<file path="src/rtl/tag_ctrl_pkg.sv">
// Shared types for the tag RAM controller: FSM states, stored tag entry layout
// and the entry parity helper. TAG_PARITY_EN adds an even-parity bit as entry LSB.
package tag_ctrl_pkg;

    localparam int unsigned TC_LINES = 512;
    localparam int unsigned TAG_W    = 20;
`ifdef TAG_PARITY_EN
    localparam int unsigned EW       = TAG_W + 2;
`else
    localparam int unsigned EW       = TAG_W + 1;
`endif

    typedef enum logic [1:0] {
        INIT  = 2'd0,
        RUN   = 2'd1,
        FLUSH = 2'd2
    } tag_ctrl_state_t;

    typedef struct packed {
        logic             valid;
        logic [TAG_W-1:0] tag;
`ifdef TAG_PARITY_EN
        logic             parity;
`endif
    } tag_entry_t;

    // Even parity over {valid, tag}: an all-zero entry carries parity 0.
    function automatic logic tag_parity(input logic valid, input logic [TAG_W-1:0] tag);
        return ^{valid, tag};
    endfunction

endpackage : tag_ctrl_pkg

</file>
<file path="src/rtl/tag_ctrl.sv">
// Initiator for the dual-port tag bank: clears all lines after reset, serves
// lookups on port A and fill/invalidate updates on port B, and sweeps the bank
// on a flush request. Optional macro: TAG_PARITY_EN (entry parity check).
module tag_ctrl
    import tag_ctrl_pkg::*;
#(
    parameter  int unsigned LINES = TC_LINES,
    localparam int unsigned AW    = $clog2(LINES)
) (
    input  logic             clk,
    input  logic             rst,
    input  logic             lookup_valid,
    output logic             lookup_ready,
    input  logic [AW-1:0]    lookup_line,
    input  logic [TAG_W-1:0] lookup_tag,
    output logic             resp_valid,
    output logic             resp_hit,
    output logic             resp_parity_err,
    input  logic             update_valid,
    output logic             update_ready,
    input  logic [AW-1:0]    update_line,
    input  logic [TAG_W-1:0] update_tag,
    input  logic             update_inv,
    input  logic             flush_req,
    output logic             flush_busy,
    output logic             init_done,
    output logic             bank_en_a,
    output logic             bank_wen_a,
    output logic [AW-1:0]    bank_addr_a,
    output logic [EW-1:0]    bank_wdata_a,
    input  logic [EW-1:0]    bank_rdata_a,
    output logic             bank_en_b,
    output logic             bank_wen_b,
    output logic [AW-1:0]    bank_addr_b,
    output logic [EW-1:0]    bank_wdata_b
);

    tag_ctrl_state_t  state_q, state_d;
    logic [AW-1:0]    cnt_q, cnt_d;
    logic             init_done_q, init_done_d;
    logic             flush_busy_q, flush_busy_d;

    logic             resp_valid_q, resp_valid_d;
    logic             fwd_q, fwd_d;
    tag_entry_t       fwd_entry_q, fwd_entry_d;
    logic [TAG_W-1:0] tag_q, tag_d;

    logic             run_c;
    logic             sweep_last_c;
    logic             lookup_fire_c;
    logic             update_fire_c;
    tag_entry_t       upd_entry_c;
    tag_entry_t       rd_entry_c;
    logic             tag_match_c;
    logic             perr_c;

    // Control state, sweep counter and status flags.
    always_ff @(posedge clk or posedge rst) begin
        if (rst) begin
            state_q      <= INIT;
            cnt_q        <= '0;
            init_done_q  <= 1'b0;
            flush_busy_q <= 1'b0;
        end else begin
            state_q      <= state_d;
            cnt_q        <= cnt_d;
            init_done_q  <= init_done_d;
            flush_busy_q <= flush_busy_d;
        end
    end

    // Next state: sweep lines 0..LINES-1 in INIT/FLUSH, enter FLUSH on request in RUN.
    always_comb begin
        state_d      = state_q;
        cnt_d        = cnt_q;
        init_done_d  = init_done_q;
        sweep_last_c = (cnt_q == AW'(LINES - 1));
        unique case (state_q)
            INIT: begin
                if (sweep_last_c) begin
                    state_d     = RUN;
                    cnt_d       = '0;
                    init_done_d = 1'b1;
                end else begin
                    cnt_d = cnt_q + AW'(1);
                end
            end
            RUN: begin
                if (flush_req) begin
                    state_d = FLUSH;
                    cnt_d   = '0;
                end
            end
            FLUSH: begin
                if (sweep_last_c) begin
                    state_d = RUN;
                    cnt_d   = '0;
                end else begin
                    cnt_d = cnt_q + AW'(1);
                end
            end
            default: begin
                state_d = INIT;
                cnt_d   = '0;
            end
        endcase
        flush_busy_d = (state_d == FLUSH);
    end

    // Handshakes and the entry an update would write.
    always_comb begin
        run_c         = (state_q == RUN);
        lookup_fire_c = run_c && lookup_valid;
        update_fire_c = run_c && update_valid;
        upd_entry_c   = '0;
        upd_entry_c.valid = ~update_inv;
        upd_entry_c.tag   = update_tag;
`ifdef TAG_PARITY_EN
        upd_entry_c.parity = tag_parity(~update_inv, update_tag);
`endif
    end

    // Bank port drive: A reads for lookups, B writes sweep zeros or updates.
    always_comb begin
        bank_en_a    = lookup_fire_c;
        bank_wen_a   = 1'b0;
        bank_addr_a  = lookup_line;
        bank_wdata_a = '0;
        bank_en_b    = 1'b0;
        bank_wen_b   = 1'b0;
        bank_addr_b  = cnt_q;
        bank_wdata_b = '0;
        if (run_c) begin
            bank_en_b    = update_fire_c;
            bank_wen_b   = update_fire_c;
            bank_addr_b  = update_line;
            bank_wdata_b = EW'(upd_entry_c);
        end else begin
            bank_en_b    = 1'b1;
            bank_wen_b   = 1'b1;
        end
    end

    // Lookup tracking: capture tag, and forward a same-cycle same-line update.
    always_comb begin
        resp_valid_d = lookup_fire_c;
        fwd_d        = lookup_fire_c && update_fire_c && (lookup_line == update_line);
        fwd_entry_d  = fwd_entry_q;
        tag_d        = tag_q;
        if (lookup_fire_c) begin
            fwd_entry_d = upd_entry_c;
            tag_d       = lookup_tag;
        end
    end

    // Lookup pipeline registers; reset drops any pending response.
    always_ff @(posedge clk or posedge rst) begin
        if (rst) begin
            resp_valid_q <= 1'b0;
            fwd_q        <= 1'b0;
            fwd_entry_q  <= '0;
            tag_q        <= '0;
        end else begin
            resp_valid_q <= resp_valid_d;
            fwd_q        <= fwd_d;
            fwd_entry_q  <= fwd_entry_d;
            tag_q        <= tag_d;
        end
    end

    // Result: compare the read (or forwarded) entry against the registered tag.
    always_comb begin
        rd_entry_c  = fwd_q ? fwd_entry_q : tag_entry_t'(bank_rdata_a);
        tag_match_c = rd_entry_c.valid && (rd_entry_c.tag == tag_q);
`ifdef TAG_PARITY_EN
        perr_c      = resp_valid_q &&
                      (rd_entry_c.parity != tag_parity(rd_entry_c.valid, rd_entry_c.tag));
`else
        perr_c      = 1'b0;
`endif
        resp_hit        = resp_valid_q && tag_match_c && !perr_c;
        resp_parity_err = perr_c;
    end

    assign resp_valid   = resp_valid_q;
    assign lookup_ready = run_c;
    assign update_ready = run_c;
    assign init_done    = init_done_q;
    assign flush_busy   = flush_busy_q;

endmodule : tag_ctrl
</file>
<file path="config.mk">
export PLATFORM = asap7
export DESIGN_NAME = tag_ctrl
export DESIGN_NICKNAME = d
export VERILOG_FILES = /design/src/rtl/tag_ctrl_pkg.sv /design/src/rtl/tag_ctrl.sv
export SDC_FILE = /design/constraint.sdc
export NUM_CORES = 1
export LEC_CHECK = 0
export BUFFER_PORTS_ARGS = -buffer_cell BUFx2_ASAP7_75t_R
export CAP_MARGIN = 10
export CORE_MARGIN = 3
export CORE_UTILIZATION = 51
export CORNER = WC
export DETAILED_ROUTE_END_ITERATION = 7
export GPL_ROUTABILITY_DRIVEN = 0
export PLACE_DENSITY = 0.94
export SLEW_MARGIN = 20
export SYNTH_ARGS = -nofsm -noshare
export SYNTH_HDL_FRONTEND = slang
export SYNTH_SLANG_ARGS = --single-unit
</file>
<file path="constraint.sdc">
# times in ps, capacitances in fF
create_clock -name clk -period 430 [get_ports clk]
set_input_delay 0 -clock clk [delete_from_list [all_inputs] [get_ports clk]]
set_output_delay 0 -clock clk [all_outputs]
set_load 2 [all_outputs]
</file>
<file path="asap7_excerpts/config.mk">
# From asap7/config.mk (excerpt)
# The design's config.mk overrides what is set with ?=.
export DONT_USE_CELLS          = *x1p*_ASAP7* *xp*_ASAP7*
export DONT_USE_CELLS          += SDF* ICG*
export PLACE_DENSITY ?= 0.60
export MIN_ROUTING_LAYER       ?= M2
export MIN_CLK_ROUTING_LAYER   ?= M4
export MAX_ROUTING_LAYER       ?= M7
</file>
<file path="asap7_excerpts/tech.lef">
# From asap7/lef/asap7_tech_1x_201209.lef (excerpt)
LAYER M2
  TYPE ROUTING ;
  DIRECTION HORIZONTAL ;
  WIDTH 0.018 ;
  PITCH 0.045 0.036 ;
END M2
LAYER M3
  TYPE ROUTING ;
  DIRECTION VERTICAL ;
  PITCH 0.036 ;
  WIDTH 0.018 ;
END M3
LAYER M4
  TYPE ROUTING ;
  DIRECTION HORIZONTAL ;
  PITCH 0.048 ;
  WIDTH 0.024 ;
END M4
LAYER M5
  TYPE ROUTING ;
  DIRECTION VERTICAL ;
  PITCH 0.048 ;
  WIDTH 0.024 ;
END M5
LAYER M6
  TYPE ROUTING ;
  DIRECTION HORIZONTAL ;
  PITCH 0.064 ;
  WIDTH 0.032 ;
END M6
LAYER M7
  TYPE ROUTING ;
  DIRECTION VERTICAL ;
  PITCH 0.064 ;
  WIDTH 0.032 ;
  TYPE ROUTING ;
  DIRECTION VERTICAL ;
END M7
# From asap7/lef/asap7sc7p5t_28_R_1x_220121a.lef (excerpt)
SITE asap7sc7p5t
  CLASS CORE ;
  SIZE 0.054 BY 0.270 ;
END asap7sc7p5t
</file>
<file path="asap7_excerpts/setRC.tcl">
# From asap7/setRC.tcl (excerpt)
# Resistance in kohm and capacitance in fF, per um of wire. Final timing uses extracted values instead.
set_layer_rc -layer M2 -resistance 4.62311E-02 -capacitance 1.84542E-01
set_layer_rc -layer M3 -resistance 3.63251E-02 -capacitance 1.53955E-01
set_layer_rc -layer M4 -resistance 2.03083E-02 -capacitance 1.89434E-01
set_layer_rc -layer M5 -resistance 1.93005E-02 -capacitance 1.71593E-01
set_layer_rc -layer M6 -resistance 1.18619E-02 -capacitance 1.76146E-01
set_layer_rc -layer M7 -resistance 1.25311E-02 -capacitance 1.47030E-01
set_wire_rc -signal -resistance 3.23151E-02 -capacitance 1.73323E-01
set_wire_rc -clock -resistance 5.13971E-02 -capacitance 1.44549E-01
</file>
<file path="asap7_excerpts/cells.lib">
/* Parts of the Liberty data used for synthesis and timing (excerpt, values as in the source).
   Cells: for some kinds of gate, the type with the most total area after synthesis of run 1. It
   also covers part of the worst setup path after synthesis of run 1. Some of that path's arcs have
   their delay table, with only the index points near the path's slews and loads. Where several
   tables fit an arc's edges, the slowest sets its delay; tables that set no delay on this path are
   left out. All files have the units and conditions of the first. Other cells, attributes and
   tables are omitted. */
/* asap7/lib/NLDM/asap7sc7p5t_AO_RVT_SS_nldm_211120.lib.gz */
library (asap7sc7p5t_AO_RVT_SS_nldm_211120) {
  delay_model : table_lookup;
  capacitive_load_unit (1,ff);
  leakage_power_unit : "1pW";
  time_unit : "1ps";
  voltage_unit : "1V";
  input_threshold_pct_fall : 50;
  input_threshold_pct_rise : 50;
  nom_temperature : 100;
  nom_voltage : 0.63;
  output_threshold_pct_fall : 50;
  output_threshold_pct_rise : 50;
  slew_lower_threshold_pct_fall : 10;
  slew_lower_threshold_pct_rise : 10;
  slew_upper_threshold_pct_fall : 90;
  slew_upper_threshold_pct_rise : 90;
  operating_conditions (PVT_0P63V_100C) {
    process : 1;
    temperature : 100;
    voltage : 0.63;
  }
  lu_table_template (delay_template_7x7_x1) {
    variable_1 : input_net_transition;
    variable_2 : total_output_net_capacitance;
  }
  cell (AO21x2_ASAP7_75t_R) {
    area : 0.10206;
    pin (Y) {
      direction : output;
      function : "(A1 * A2) + (B)";
      timing () {
        related_pin : "B";
        timing_sense : positive_unate;
        timing_type : combinational;
        when : "(!A1 * A2)";
        cell_fall (delay_template_7x7_x1) {
          index_1 ("5, 10, 20");
          index_2 ("1.44, 2.88");
          values ( \
            "38.4399, 43.774", \
            "39.7375, 45.0613", \
            "42.0918, 47.4237" \
          );
        }
      }
    }
    pin (A1) {
      direction : input;
      capacitance : 0.514953;
    }
    pin (A2) {
      direction : input;
      capacitance : 0.529686;
    }
    pin (B) {
      direction : input;
      capacitance : 0.530288;
    }
  }
}
/* asap7/lib/NLDM/asap7sc7p5t_INVBUF_RVT_SS_nldm_220122.lib.gz */
library (asap7sc7p5t_INVBUF_RVT_SS_nldm_211120) {
  cell (BUFx2_ASAP7_75t_R) {
    area : 0.0729;
    leakage_power () {
      value : 1885.9;
    }
    pin (Y) {
      direction : output;
      function : "A";
    }
    pin (A) {
      direction : input;
      capacitance : 0.5065;
    }
  }
}
/* asap7/lib/NLDM/asap7sc7p5t_OA_RVT_SS_nldm_211120.lib.gz */
library (asap7sc7p5t_OA_RVT_SS_nldm_211120) {
  lu_table_template (delay_template_7x7_x1) {
    variable_1 : input_net_transition;
    variable_2 : total_output_net_capacitance;
  }
  cell (OA211x2_ASAP7_75t_R) {
    area : 0.11664;
    pin (Y) {
      direction : output;
      function : "(A1 * B * C) + (A2 * B * C)";
      timing () {
        related_pin : "A2";
        timing_sense : positive_unate;
        timing_type : combinational;
        cell_fall (delay_template_7x7_x1) {
          index_1 ("10, 20");
          index_2 ("1.44, 2.88");
          values ( \
            "50.0065, 56.1222", \
            "52.4528, 58.554" \
          );
        }
      }
    }
    pin (A1) {
      direction : input;
      capacitance : 0.452518;
    }
    pin (A2) {
      direction : input;
      capacitance : 0.481403;
    }
    pin (B) {
      direction : input;
      capacitance : 0.364942;
    }
    pin (C) {
      direction : input;
      capacitance : 0.375156;
    }
  }
  cell (OA21x2_ASAP7_75t_R) {
    area : 0.10206;
    leakage_power () {
      value : 2495.68;
    }
    pin (Y) {
      direction : output;
      function : "(A1 * B) + (A2 * B)";
    }
    pin (A1) {
      direction : input;
      capacitance : 0.513005;
    }
    pin (A2) {
      direction : input;
      capacitance : 0.542924;
    }
    pin (B) {
      direction : input;
      capacitance : 0.531608;
    }
  }
}
/* asap7/lib/NLDM/asap7sc7p5t_SEQ_RVT_SS_nldm_220123.lib */
library (asap7sc7p5t_SEQ_RVT_SS_nldm_220123) {
  lu_table_template (delay_template_7x7) {
    variable_1 : input_net_transition;
    variable_2 : total_output_net_capacitance;
  }
  cell (DFFASRHQNx1_ASAP7_75t_R) {
    area : 0.37908;
    leakage_power () {
      value : 4004.39;
    }
    pin (QN) {
      direction : output;
      function : "IQN";
      timing () {
        related_pin : "CLK";
        timing_sense : non_unate;
        timing_type : rising_edge;
        cell_fall (delay_template_7x7) {
          index_1 ("5, 10");
          index_2 ("0.72, 1.44, 2.88");
          values ( \
            "80.3453, 89.6984, 103.894", \
            "82.1774, 91.5516, 105.75" \
          );
        }
      }
    }
    pin (CLK) {
      direction : input;
      capacitance : 0.433982;
    }
    pin (D) {
      direction : input;
      capacitance : 0.527811;
    }
    pin (RESETN) {
      direction : input;
      capacitance : 0.704025;
    }
    pin (SETN) {
      direction : input;
      capacitance : 1.02641;
    }
    ff (IQN,IQNN) {
      clear : "!SETN";
      clocked_on : "CLK";
      next_state : "!D";
      preset : "!RESETN";
    }
  }
}
/* asap7/lib/NLDM/asap7sc7p5t_SIMPLE_RVT_SS_nldm_211120.lib.gz */
library (asap7sc7p5t_SIMPLE_RVT_SS_nldm_211120) {
  lu_table_template (delay_template_7x7_x1) {
    variable_1 : input_net_transition;
    variable_2 : total_output_net_capacitance;
  }
  cell (OR3x1_ASAP7_75t_R) {
    area : 0.08748;
    pin (Y) {
      direction : output;
      function : "(A) + (B) + (C)";
      timing () {
        related_pin : "C";
        timing_sense : positive_unate;
        timing_type : combinational;
        cell_fall (delay_template_7x7_x1) {
          index_1 ("40, 80");
          index_2 ("2.88, 5.76");
          values ( \
            "64.4735, 79.9924", \
            "70.8082, 86.4769" \
          );
        }
      }
    }
    pin (A) {
      direction : input;
      capacitance : 0.549179;
    }
    pin (B) {
      direction : input;
      capacitance : 0.510903;
    }
    pin (C) {
      direction : input;
      capacitance : 0.511424;
    }
  }
  cell (OR5x1_ASAP7_75t_R) {
    area : 0.11664;
    pin (Y) {
      direction : output;
      function : "(A) + (B) + (C) + (D) + (E)";
      timing () {
        related_pin : "D";
        timing_sense : positive_unate;
        timing_type : combinational;
        cell_fall (delay_template_7x7_x1) {
          index_1 ("40, 80, 160");
          index_2 ("0.72, 1.44, 2.88");
          values ( \
            "75.9131, 82.9926, 94.1743", \
            "81.584, 88.6694, 99.8168", \
            "89.0666, 96.4455, 108.16" \
          );
        }
      }
    }
    pin (A) {
      direction : input;
      capacitance : 0.483058;
    }
    pin (B) {
      direction : input;
      capacitance : 0.434739;
    }
    pin (C) {
      direction : input;
      capacitance : 0.433194;
    }
    pin (D) {
      direction : input;
      capacitance : 0.434474;
    }
    pin (E) {
      direction : input;
      capacitance : 0.47167;
    }
  }
}
</file>
The excerpt's cells in the synthesized netlist of run 1

Instances and area:

| library cell                  | count | area of all instances (um2) |
|---|---|---|
| DFFASRHQNx1                   | 55    | 20.849 |
| OA21x2                        | 42    | 4.287 |
| BUFx2                         | 57    | 4.155 |
| OR3x1                         | 7     | 0.612 |
| OA211x2                       | 2     | 0.233 |
| OR5x1                         | 1     | 0.117 |
| AO21x2                        | 1     | 0.102 |
| types not in the excerpt (22) | 211   | 19.916 |
| total                         | 376   | 50.272 |

Cell delays on the worst setup path before layout of run 1

No wires, ideal clock.

Path kind: register to register
Clock arrival at the launching flip-flop: 0.0 ps

Arc by arc:

| library cell | timing arc | transitions  | slew at the input (ps) | fanout | load (fF) | arc delay (ps) | output arrival (ps) |
|---|---|---|---|---|---|---|---|
| DFFASRHQNx1  | CLK -> QN  | rise -> fall | 0.0                    | 4      | 2.38      | 97.1           | 97.1 |
| OR5x1        | D -> Y     | fall -> fall | 54.8                   | 4      | 2.30      | 91.8           | 188.9 |
| OR3x1        | C -> Y     | fall -> fall | 43.3                   | 5      | 2.93      | 65.2           | 254.1 |
| OR2x2        | B -> Y     | fall -> fall | 40.9                   | 2      | 1.01      | 43.7           | 297.8 |
| OA211x2      | A2 -> Y    | fall -> fall | 16.4                   | 1      | 0.53      | 47.7           | 345.5 |
| AO21x2       | B -> Y     | fall -> fall | 19.9                   | 1      | 0.52      | 38.7           | 384.2 |

Data arrival time: 384.2 ps
Required time: 418.1 ps
Slack: 33.9 ps

==> flow_metrics.env, run 1 <==
export IMPL_firstDrtPassIters=4
export IMPL_cp_slowest_cell="DFFASRHQNx1"
export IMPL_fin_tns_setup_ps=-96.2
export IMPL_startpoint="fwd_q"
export IMPL_final_nets=778
export IMPL_rr_startpoint="cnt_q[3]"
export IMPL_die_w_um=15.9
export IMPL_cpPeakStageDelay_ps=112
export IMPL_via_count=4876
export IMPL_critPathArrivalTime_ps=526
export IMPL_power_mw=0.330
export IMPL_worst_slack_ps=-96.2
export IMPL_grt_start_max_net_pins=56
export IMPL_fin_cells=764
export IMPL_clock_sinks=55
export IMPL_violations="setup timing"
export IMPL_synth_warnings=1
export IMPL_ys_seq_elements=55
export IMPL_fillCellCount=353
export IMPL_synth_xor_area_share_pct=6.38
export IMPL_clk_pin_slew_ps=75
export IMPL_fin_crit_sh_pct=122
export IMPL_tightestPinTransition_ps=131
export IMPL_root_buffer="BUFx2"
export IMPL_critPathMaxFanout=7
export IMPL_setup_viol=1
export IMPL_portBuffers=132
export IMPL_syn_avg_cell_area_um2=0.134
export IMPL_clock_path_buffers=2
export IMPL_insertion_delay_ps=90
export IMPL_placedCellCount=609
export IMPL_critPathLaunchType="register"
export IMPL_drc=0
export IMPL_worstHoldPathType="input port to register"
export IMPL_worst_r2r_cell_count=5
export IMPL_grt_pass1_wl_mm=2.55
export IMPL_outcome="complete, but fails checks"
export IMPL_finClkSkew_ps=11.6
export IMPL_crit_family="simple AND/OR/NAND/NOR gates"
export IMPL_final_max_slew_viol_count=0
export IMPL_cts_buffers=5
export IMPL_initial_core_util_pct=53.8
export IMPL_num_io_pins=156
export IMPL_ys_flop_type="DFFASRHQNx1"
export IMPL_syn_area_um2=50.3
export IMPL_rows=35
export IMPL_wl_per_cell_um=2.43
export IMPL_critPathCaptureType="output pin"
export IMPL_final_hold_viol_count=0
export IMPL_core_area_um2=93.4
export IMPL_p_leak_nw=889
export IMPL_dieArea_um2=254
export IMPL_drt_iter0_drc=125
export IMPL_max_slew_margin_pct=59.1
export IMPL_holdPathStages=4
export IMPL_cpMostUsedCell="AND4x1"
export IMPL_drv_cap=0
export IMPL_h_tree_depth=2
export IMPL_dp_hpwl_mm=1.27
export IMPL_synth_comb_area_leader="simple AND/OR/NAND/NOR gates"
export IMPL_cp_num_buf_inv=3
export IMPL_yosys_area_share_simple_pct=22.9
export IMPL_synth_compound_gate_area_share_pct=18.9
export IMPL_rsz0062_at_grt="yes"
export IMPL_ys_types=29
export IMPL_powerDensity_nw_per_um2=4370
export IMPL_synthArstFlopShare_pct=100
export IMPL_drt_total_wl_mm=1.85
export IMPL_grt_overflow=0
export IMPL_synth_fa_ha_area_share_pct=0
export IMPL_min_from="update_line[3]"
export IMPL_avgViaCountPerCell=6.38
export IMPL_drive_above_1_share_pct=55.9
export IMPL_syn_to_final_growth_pct=50.2
export IMPL_grt_use_total_pct=8.07
export IMPL_path_class="register to output pin"
export IMPL_first_global_vias=4713
export IMPL_r2r_slack_ps=10
export IMPL_path_cells="BUFx6f -> BUFx12f -> AND2x4 -> OAI21x1 -> AND4x1 -> AND5x1 -> AND4x1 -> BUFx3"
export IMPL_cts_tree="built"
export IMPL_min_to="fwd_q"
export IMPL_detail_route_antenna_nets=0
export IMPL_max_freq_mhz=1900
export IMPL_yosysSeqAreaShare_pct=41.5
export IMPL_netlist_instances=376
export IMPL_peakVddDrop_mv=1.94
export IMPL_rr_endpoint="flush_busy"
export IMPL_die_h_um=15.9
export IMPL_min_period_ps=526
export IMPL_cp_required_ps=430
export IMPL_n_antenna_cell=0
==> report_power, final <==
part | internal, mW | switching (mW) | total, mW | leakage (nW)
clock network | 0.0234 | 0.0365 | 0.0599 | 12.3
registers | 0.124 | 0.0150 | 0.139 | 150
logic | 0.0740 | 0.0562 | 0.131 | 727
total | 0.221 | 0.108 | 0.330 | 889
==> through the flow <==
step | setup slack (ps) | area, um2 | hold slack [ps] | util (%)
after global placement | 22.5 | 62.3 | 40.6 | 66.7
after floorplan | 33.9 | 53.6 | 14.8 | -
after detailed placement | 13.7 | 62.3 | 40.7 | 66.7
final | -96.2 | 75.5 | 3.41 | 80.9
after CTS | -76.1 | 73.5 | -36.0 | 78.8
after global routing | -110 | 75.5 | -3.76 | 80.9
==> what timing repair did <==
action,CTS,global route
resized for setup,20,7
setup buffers,3,1
endpoints found under the setup margin,12,17
hold endpoints to repair,108,44
pin swaps,3,8
hold buffers,125,13
cloned,2,1
==> how the worst max path moves through the flow <==
stage / endpoint / cells past startpoint
after global routing: resp_hit / 8
after detailed placement: resp_hit / 7
final: resp_hit / 8
after floorplan: flush_busy / 5
after global placement: resp_hit / 7
after CTS: resp_hit / 8
==> flip-flops by register name, indices dropped and copies added (netlist names) <==
| name | count |
|---|---|
| cnt_q | 9 |
| flush_busy | 1 |
| fwd_entry_q | 21 |
| fwd_q | 1 |
| init_done | 1 |
| resp_valid | 1 |
| state_q | 1 |
| tag_q | 20 |
==> cell usage after synthesis, drive strengths merged, types with 6 or more instances <==
library cell,number,area [um2]
AND2,6,0.525
AO21,33,2.90
AND4,7,0.714
INV,18,0.816
OR3,7,0.612
AND3,31,2.71
NAND2,46,4.02
XOR2,11,1.76
OA21,42,4.29
XNOR2,9,1.44
DFFASRHQN,55,20.8
BUF,59,4.33
NOR2,23,2.01
==> routing by layer <==
layer | GRT usage [%] | wire length (um)
M2 | 13.0 | 467
M3 | 16.3 | 880
M4 | 6.40 | 341
M5 | 4.05 | 165
M6 | 0 | 0
M7 | 0 | 0
==> logic make-up (layout without fill, tap and decap cells) <==
family	after synthesis	after routing
compound gates	93	93
flops	55	55
buf+inv	77	319
xor+xnor	20	20
simple gates	129	129
other cells	2	78
==> layout make-up <==
type,instances,area [um2],area share [%]
tap,70,2.04,2.70
sequential,55,20.8,27.6
clock buffer,8,0.787,1.04
timing repair buffer,293,22.9,30.3
inverter,18,0.846,1.12
tie,78,3.41,4.52
multi-input combinational,242,24.7,32.7
==> worst reg2reg max path, stage delays in order (launching register included) <==
cell	delay, ps
DFFASRHQNx1	118
OR5x1	95
OR3x1	70
OR2x2	47
OA211x2	49
AO21x2	39
==> cell usage in the layout (no fill, tap or decap), drive strengths merged <==
cell type / n
AOI21: 1
INV: 18
OA222: 1
BUF: 301
TIEHI: 55
NOR2: 23
NAND2: 46
AO32: 5
AND3: 31
OA22: 1
AO22: 1
OR5: 1
AND4: 7
OA211: 2
OR2: 5
OR3: 7
OAI21: 4
OA21: 42
XNOR2: 9
AOI22: 3
AND2: 6
AND5: 3
TIELO: 23
DFFASRHQN: 55
XOR2: 11
AO21: 33
Note: power is estimated with default switching activity, not from simulation.
==> run 2: changes to the inputs <==
--- a/config.mk
+++ b/config.mk
@@ -7,6 +7,7 @@
 export LEC_CHECK = 0
 export BUFFER_PORTS_ARGS = -buffer_cell BUFx2_ASAP7_75t_R
 export CAP_MARGIN = 10
+export CORE_ASPECT_RATIO = 1.25
 export CORE_MARGIN = 3
 export CORE_UTILIZATION = 51
 export CORNER = WC
==> run 2 against run 1 <==
  * The run still ends with setup timing unresolved
  * Combinational power about the same
  * Clock skew down 6.0 ps
  * Clock power down 2%
  * Sequential power about the same
  * Final cell count up 0.92%
  * First-iteration DRC count up 9.6%
  * Die area up 0.29%
  * Worst hold slack worse by 2.7 ps
  * Critical path type unchanged
==> flow_metrics.env, run 2 (synthesis gave the netlist of run 1 again) <==
export IMPL_max_freq_mhz=1950
export IMPL_first_global_vias=4829
export IMPL_fin_cells=771
export IMPL_firstDrtPassIters=4
export IMPL_drive_above_1_share_pct=55.7
export IMPL_portBuffers=132
export IMPL_largest_register="fwd_entry_q"
export IMPL_critPathCaptureType="output pin"
export IMPL_tightestPinTransition_ps=118
export IMPL_drv_cap=0
export IMPL_wl_per_cell_um=2.47
export IMPL_grt_overflow=0
export IMPL_avgViaCountPerCell=6.45
export IMPL_worst_slack_ps=-82.2
export IMPL_via_count=4970
export IMPL_final_core_util_pct=79.1
export IMPL_drc=0
export IMPL_num_io_pins=156
export IMPL_syn_to_final_growth_pct=50.4
export IMPL_grt_use_total_pct=8.40
export IMPL_clock_sinks=55
export IMPL_fin_crit_sh_pct=119
export IMPL_violations="setup timing"
export IMPL_dieArea_um2=254
export IMPL_placedCellCount=619
export IMPL_path_class="register to output pin"
export IMPL_grt_pass1_wl_mm=2.72
export IMPL_die_w_um=14.9
export IMPL_insertion_delay_ps=86
export IMPL_core_area_um2=95.6
export IMPL_top_regs="fwd_entry_q (21), tag_q (20), cnt_q (9)"
export IMPL_worst_r2r_cell_count=5
export IMPL_rsz0062_at_grt="yes"
export IMPL_largest_reg_flops=21
export IMPL_min_period_ps=512
export IMPL_cts_tree="built"
export IMPL_cp_required_ps=430
export IMPL_worstHoldPathType="input port to async pin"
export IMPL_finClkSkew_ps=5.62
export IMPL_final_cell_mix="273 x BUFx2, 55 x DFFASRHQNx1, 55 x TIEHIx1"
export IMPL_n_antenna_cell=0
export IMPL_critPathMaxFanout=6
export IMPL_drt_total_wl_mm=1.91
export IMPL_setup_viol=1
export IMPL_initial_core_util_pct=52.6
export IMPL_max_slew_margin_pct=63.1
export IMPL_final_hold_viol_count=0
export IMPL_grt_start_max_net_pins=56
export IMPL_drt_iter0_drc=137
export IMPL_clock_path_buffers=2
export IMPL_detail_route_antenna_nets=0
export IMPL_layout_commonest_cell="BUFx2"
export IMPL_final_nets=775
export IMPL_root_buffer="BUFx4"
export IMPL_h_tree_depth=2
export IMPL_die_h_um=17.1
export IMPL_final_max_slew_viol_count=0
export IMPL_peakVddDrop_mv=1.82
export IMPL_outcome="complete, but fails checks"
export IMPL_cts_buffers=5
export IMPL_powerDensity_nw_per_um2=4340
export IMPL_clk_pin_slew_ps=51
export IMPL_critPathLaunchType="register"
export IMPL_rows=40
export IMPL_p_leak_nw=890
export IMPL_dp_hpwl_mm=1.29
export IMPL_critPathArrivalTime_ps=512
-- run 2: routing by layer --
metal  up-vias  track usage [%]  wire length, um
M5           2             4.57              178
M4         124             6.45              347
M7           -                0                0
M3         524             17.4              915
M2        2545             12.9              466
M1        1775                -                -
M6           0                0                0
-- run 2: layout make-up --
| cell class | instances | area (um2) |
|---|---|---|
| multi-input combinational | 242 | 24.7 |
| fill | 388 | 20.0 |
| tap | 80 | 2.33 |
| inverter | 18 | 0.846 |
| clock inverter | 3 | 0.233 |
| timing repair buffer | 290 | 22.7 |
| sequential | 55 | 20.8 |
| clock buffer | 5 | 0.510 |
| tie | 78 | 3.41 |
-- run 2: critical path, cell delays in order (launching register included) --
cell,delay [ps]
DFFASRHQNx1,96
BUFx6f,43
BUFx12f,32
NOR2x1,17
AO21x1,41
XOR2x2,52
AND5x1,63
AND4x1,46
BUFx3,31
-- run 2: what timing repair did --
action	in CTS	in global routing
setup buffers	2	1
gates resized for setup	21	7
pin swaps	3	5
hold buffers	128	6
hold endpoints to repair	107	21
endpoints found under the setup margin	7	1
gates cloned	4	1
-- run 2: where the power goes --
group          internal, mW  leakage [nW]  switching, mW  total (mW)
sequential            0.124           150         0.0155       0.140
combinational        0.0732           728         0.0557       0.130
clock                0.0192          11.8         0.0396      0.0588
-- run 2: worst paths after layout --
check / start / slack, ps / end
max in group asynchronous: rst / 289 / fwd_entry_q[13]
setup reg to reg: cnt_q[4] / 24 / flush_busy
hold / removal: rst / 0.7 / fwd_entry_q[6]
hold reg to reg: init_done / 102 / init_done
setup / recovery: fwd_q / -82 / resp_hit
min in group clk: lookup_line[3] / 9 / fwd_q
-- run 2: stage by stage --
step                      TNS (ps)  hold slack (ps)  area (um2)  setup WS (ps)  power [mW]
final                        -82.2            0.734        75.6          -82.2       0.328
after detailed placement         0             40.8        62.6           19.7       0.248
after floorplan                  0             14.8        53.6           33.9       0.224
after CTS                    -63.8            -18.1        74.0          -63.8       0.320
after global placement           0             40.6        62.6           27.7       0.245
after global routing         -91.6             2.44        75.6          -91.6       0.337
==> run 3: changes to the inputs <==
--- a/config.mk
+++ b/config.mk
@@ -5,11 +5,12 @@
 export SDC_FILE = /design/constraint.sdc
 export NUM_CORES = 1
 export LEC_CHECK = 0
+export ABC_AREA = 1
 export BUFFER_PORTS_ARGS = -buffer_cell BUFx2_ASAP7_75t_R
 export CAP_MARGIN = 10
 export CORE_ASPECT_RATIO = 1.25
 export CORE_MARGIN = 3
-export CORE_UTILIZATION = 51
+export CORE_UTILIZATION = 53
 export CORNER = WC
 export DETAILED_ROUTE_END_ITERATION = 7
 export GPL_ROUTABILITY_DRIVEN = 0
==> constraint.sdc (replaced) <==
# times in ps, capacitances in fF
create_clock -name clk -period 430 [get_ports clk]
set_input_delay 0 -clock clk [delete_from_list [all_inputs] [get_ports clk]]
set_output_delay 0 -clock clk [all_outputs]
set_load 0.5 [all_outputs]
==> run 3 against run 2 <==
  * The flow still finishes with violations (setup timing)
  * Critical path type unchanged
  * Maximum frequency up 5.2%
  * Worst hold slack improved by 2.7 ps
  * Combinational power is 63% lower
  * Setup slack improved by 25 ps
  * Register-to-register slack worse by 11 ps
  * Sequential cell count stayed put
  * Synthesized cell count up 38%
  * Count of clock-buffer cells in the layout did not move
  * Critical path depth is 2 higher
  * Wire length grew 6.1%
  * Via count up 15%
==> flow_metrics.env, run 3 <==
export IMPL_die_w_um=15.6
export IMPL_core_area_um2=112
export IMPL_avgViaCountPerCell=6.51
export IMPL_critPathLaunchType="register"
export IMPL_grt_pass1_wl_mm=2.95
export IMPL_min_period_ps=487
export IMPL_grt_overflow=0
export IMPL_yosysTopAreaCell="DFFASRHQNx1"
export IMPL_seq_area_um2=20.8
export IMPL_rsz0062_at_grt="yes"
export IMPL_outcome="complete, but fails checks"
export IMPL_multi_input_area_um2=31.7
export IMPL_path_cells="BUFx3 -> BUFx12f -> NAND2x1 -> AOI21x1 -> NOR2x1 -> NAND2x1 -> NOR2x1 -> NAND2x1 -> NOR3x1 -> BUFx3"
export IMPL_drt_iter0_drc=87
export IMPL_fin_tns_setup_ps=-56.8
export IMPL_synth_warnings=1
export IMPL_netlist_instances=520
export IMPL_rr_startpoint="flush_busy"
export IMPL_clock_path_buffers=2
export IMPL_cts_buffers=5
export IMPL_final_max_slew_viol_count=0
export IMPL_syn_avg_cell_area_um2=0.118
export IMPL_first_global_vias=5449
export IMPL_critPathArrivalTime_ps=487
export IMPL_drt_total_wl_mm=2.03
export IMPL_p_leak_nw=963
export IMPL_final_nets=879
export IMPL_yosysSeqAreaShare_pct=33.9
export IMPL_powerDensity_nw_per_um2=2130
export IMPL_synth_most_common_cell="NAND2x1"
export IMPL_worstHoldPathType="input port to register"
export IMPL_dp_hpwl_mm=1.46
export IMPL_max_slew_margin_pct=40.8
export IMPL_synth_common_cells="81 x NAND2x1, 69 x INVx1, 58 x AND3x1"
export IMPL_syn_to_final_growth_pct=34.8
export IMPL_worst_slack_ps=-56.8
export IMPL_root_buffer="BUFx4"
export IMPL_cp_slowest_cell="DFFASRHQNx1"
export IMPL_cp_required_ps=430
export IMPL_setup_viol=1
export IMPL_insertion_delay_ps=91
export IMPL_rows=43
export IMPL_synthArstFlopShare_pct=100
export IMPL_tightestPinTransition_ps=189
export IMPL_crit_end="resp_hit"
export IMPL_layout_commonest_cell="BUFx2"
export IMPL_grt_start_max_net_pins=53
export IMPL_initial_core_util_pct=55.2
export IMPL_rr_endpoint="fwd_q"
export IMPL_h_tree_depth=2
export IMPL_yosys_area_top_type_share_pct=33.9
export IMPL_peakVddDrop_mv=1.45
export IMPL_dieArea_um2=282
export IMPL_drv_cap=0
export IMPL_grt_use_total_pct=8.26
export IMPL_syn_area_um2=61.6
export IMPL_cp_num_buf_inv=3
export IMPL_ys_seq_elements=55
export IMPL_largest_reg_flops=21
export IMPL_cpMostUsedCell="NAND2x1"
export IMPL_n_antenna_cell=0
export IMPL_cpPeakStageDelay_ps=102
export IMPL_ys_flop_type="DFFASRHQNx1"
export IMPL_clk_pin_slew_ps=51
export IMPL_portBuffers=132
export IMPL_crit_family="simple AND/OR/NAND/NOR gates"
export IMPL_via_count=5733
export IMPL_die_h_um=18.1
export IMPL_r2r_slack_ps=13
export IMPL_top_regs="fwd_entry_q (21), tag_q (20), cnt_q (9)"
export IMPL_finClkSkew_ps=9.96
export IMPL_largest_register="fwd_entry_q"
export IMPL_clock_sinks=55
export IMPL_wl_per_cell_um=2.30
export IMPL_synthTopCellsByArea="DFFASRHQNx1 34%, NAND2x1 12%, AND3x1 8.2%, AO21x1 7.4%, NOR2x1 7.0%"
export IMPL_cp_num_cells=10
export IMPL_cts_tree="built"
export IMPL_fillCellCount=471
export IMPL_finalHoldWorstSlack_ps=3.39
export IMPL_drc=0
export IMPL_worst_r2r_cell_count=6
export IMPL_startpoint="fwd_q"
export IMPL_critPathCaptureType="output pin"
export IMPL_ys_types=31
export IMPL_drive_above_1_share_pct=35.7
export IMPL_path_class="register to output pin"
export IMPL_critPathMaxFanout=16
export IMPL_firstDrtPassIters=4
export IMPL_num_io_pins=156
export IMPL_final_hold_viol_count=0
export IMPL_detail_route_antenna_nets=0
export IMPL_fin_crit_sh_pct=113
export IMPL_violations="setup timing"
export IMPL_final_cell_mix="241 x BUFx2, 78 x NAND2x1, 68 x INVx1"
export IMPL_max_freq_mhz=2050
==> run 3: how the worst min path moves through the flow <==
stage	endpoint	depth (start not counted)	start	slack, ps
floorplan	flush_busy	2	flush_req	9
global placement	tag_q[10]	2	lookup_tag[10]	36
detailed placement	tag_q[10]	2	lookup_tag[10]	37
CTS	tag_q[7]	5	lookup_tag[7]	2
global route	tag_q[7]	5	lookup_tag[7]	0.8
finish	tag_q[7]	5	lookup_tag[7]	3
==> run 3: layout make-up <==
type | count | share of cell area (%)
clock buffer | 5 | 0.615
clock inverter | 3 | 0.351
inverter | 73 | 4.20
multi-input combinational | 325 | 38.2
sequential | 55 | 25.1
tap | 86 | 3.02
tie | 78 | 4.11
timing repair buffer | 255 | 24.0
timing repair inverter | 1 | 0.386
==> run 3: cell families (layout without fill, tap and decap cells) <==
logic type,after synthesis,in the layout,synth area share (%)
xor gates and xnor gates,5,5,1.30
other,2,78,0.142
buffers and inverters,138,337,14.9
and+or+nand+nor,210,210,31.1
DFF,55,55,33.9
AOI/OAI and AO/OA,110,110,18.8
==> run 3: layer usage <==
layer,GRT usage (%),share of wire (%),wire (um),up-vias
M6,0,0,0,0
M3,17.1,48,977,538
M5,5.24,11,219,2
M1,-,-,-,2095
M7,0,0,0,-
M2,13.8,25,516,2959
M4,4.37,15,312,139
==> run 3: worst min-delay path: stages <==
cell	delay, ps
BUFx2	23
BUFx2	26
BUFx2	26
AND3x1	22
AO21x1	26
==> run 3: what timing repair did <==
| action | in CTS | in global routing |
|---|---|---|
| gates resized for setup | 21 | 6 |
| endpoints found under the hold margin | 101 | 14 |
| pin swaps | 7 | 0 |
| hold buffers | 101 | 2 |
| endpoints found under the setup margin | 10 | 32 |
| gates cloned | 4 | 0 |
| setup buffers | 2 | 0 |
==> run 3: per-stage QoR <==
step / instances / worst slack (ps) / utilization, % / area, um2 / power [mW]
after floorplan: 596 / 90.9 / - / 64.9 / 0.0924
after global placement: 762 / 40.1 / 64.9 / 72.4 / 0.104
after detailed placement: 762 / 34.1 / 64.9 / 72.4 / 0.104
after CTS: 877 / -38.7 / 73.7 / 82.2 / 0.174
after global routing: 881 / -73.7 / 74.4 / 83.0 / 0.183
final: 881 / -56.8 / 74.4 / 83.0 / 0.177
==> run 3: power breakdown <==
group / internal, mW / switching, mW / leakage [nW] / total [mW]
clock network: 0.0200 / 0.0404 / 13.2 / 0.0604
logic: 0.0242 / 0.0230 / 842 / 0.0480
registers: 0.0680 / 0 / 108 / 0.0681
total: 0.112 / 0.0633 / 963 / 0.177
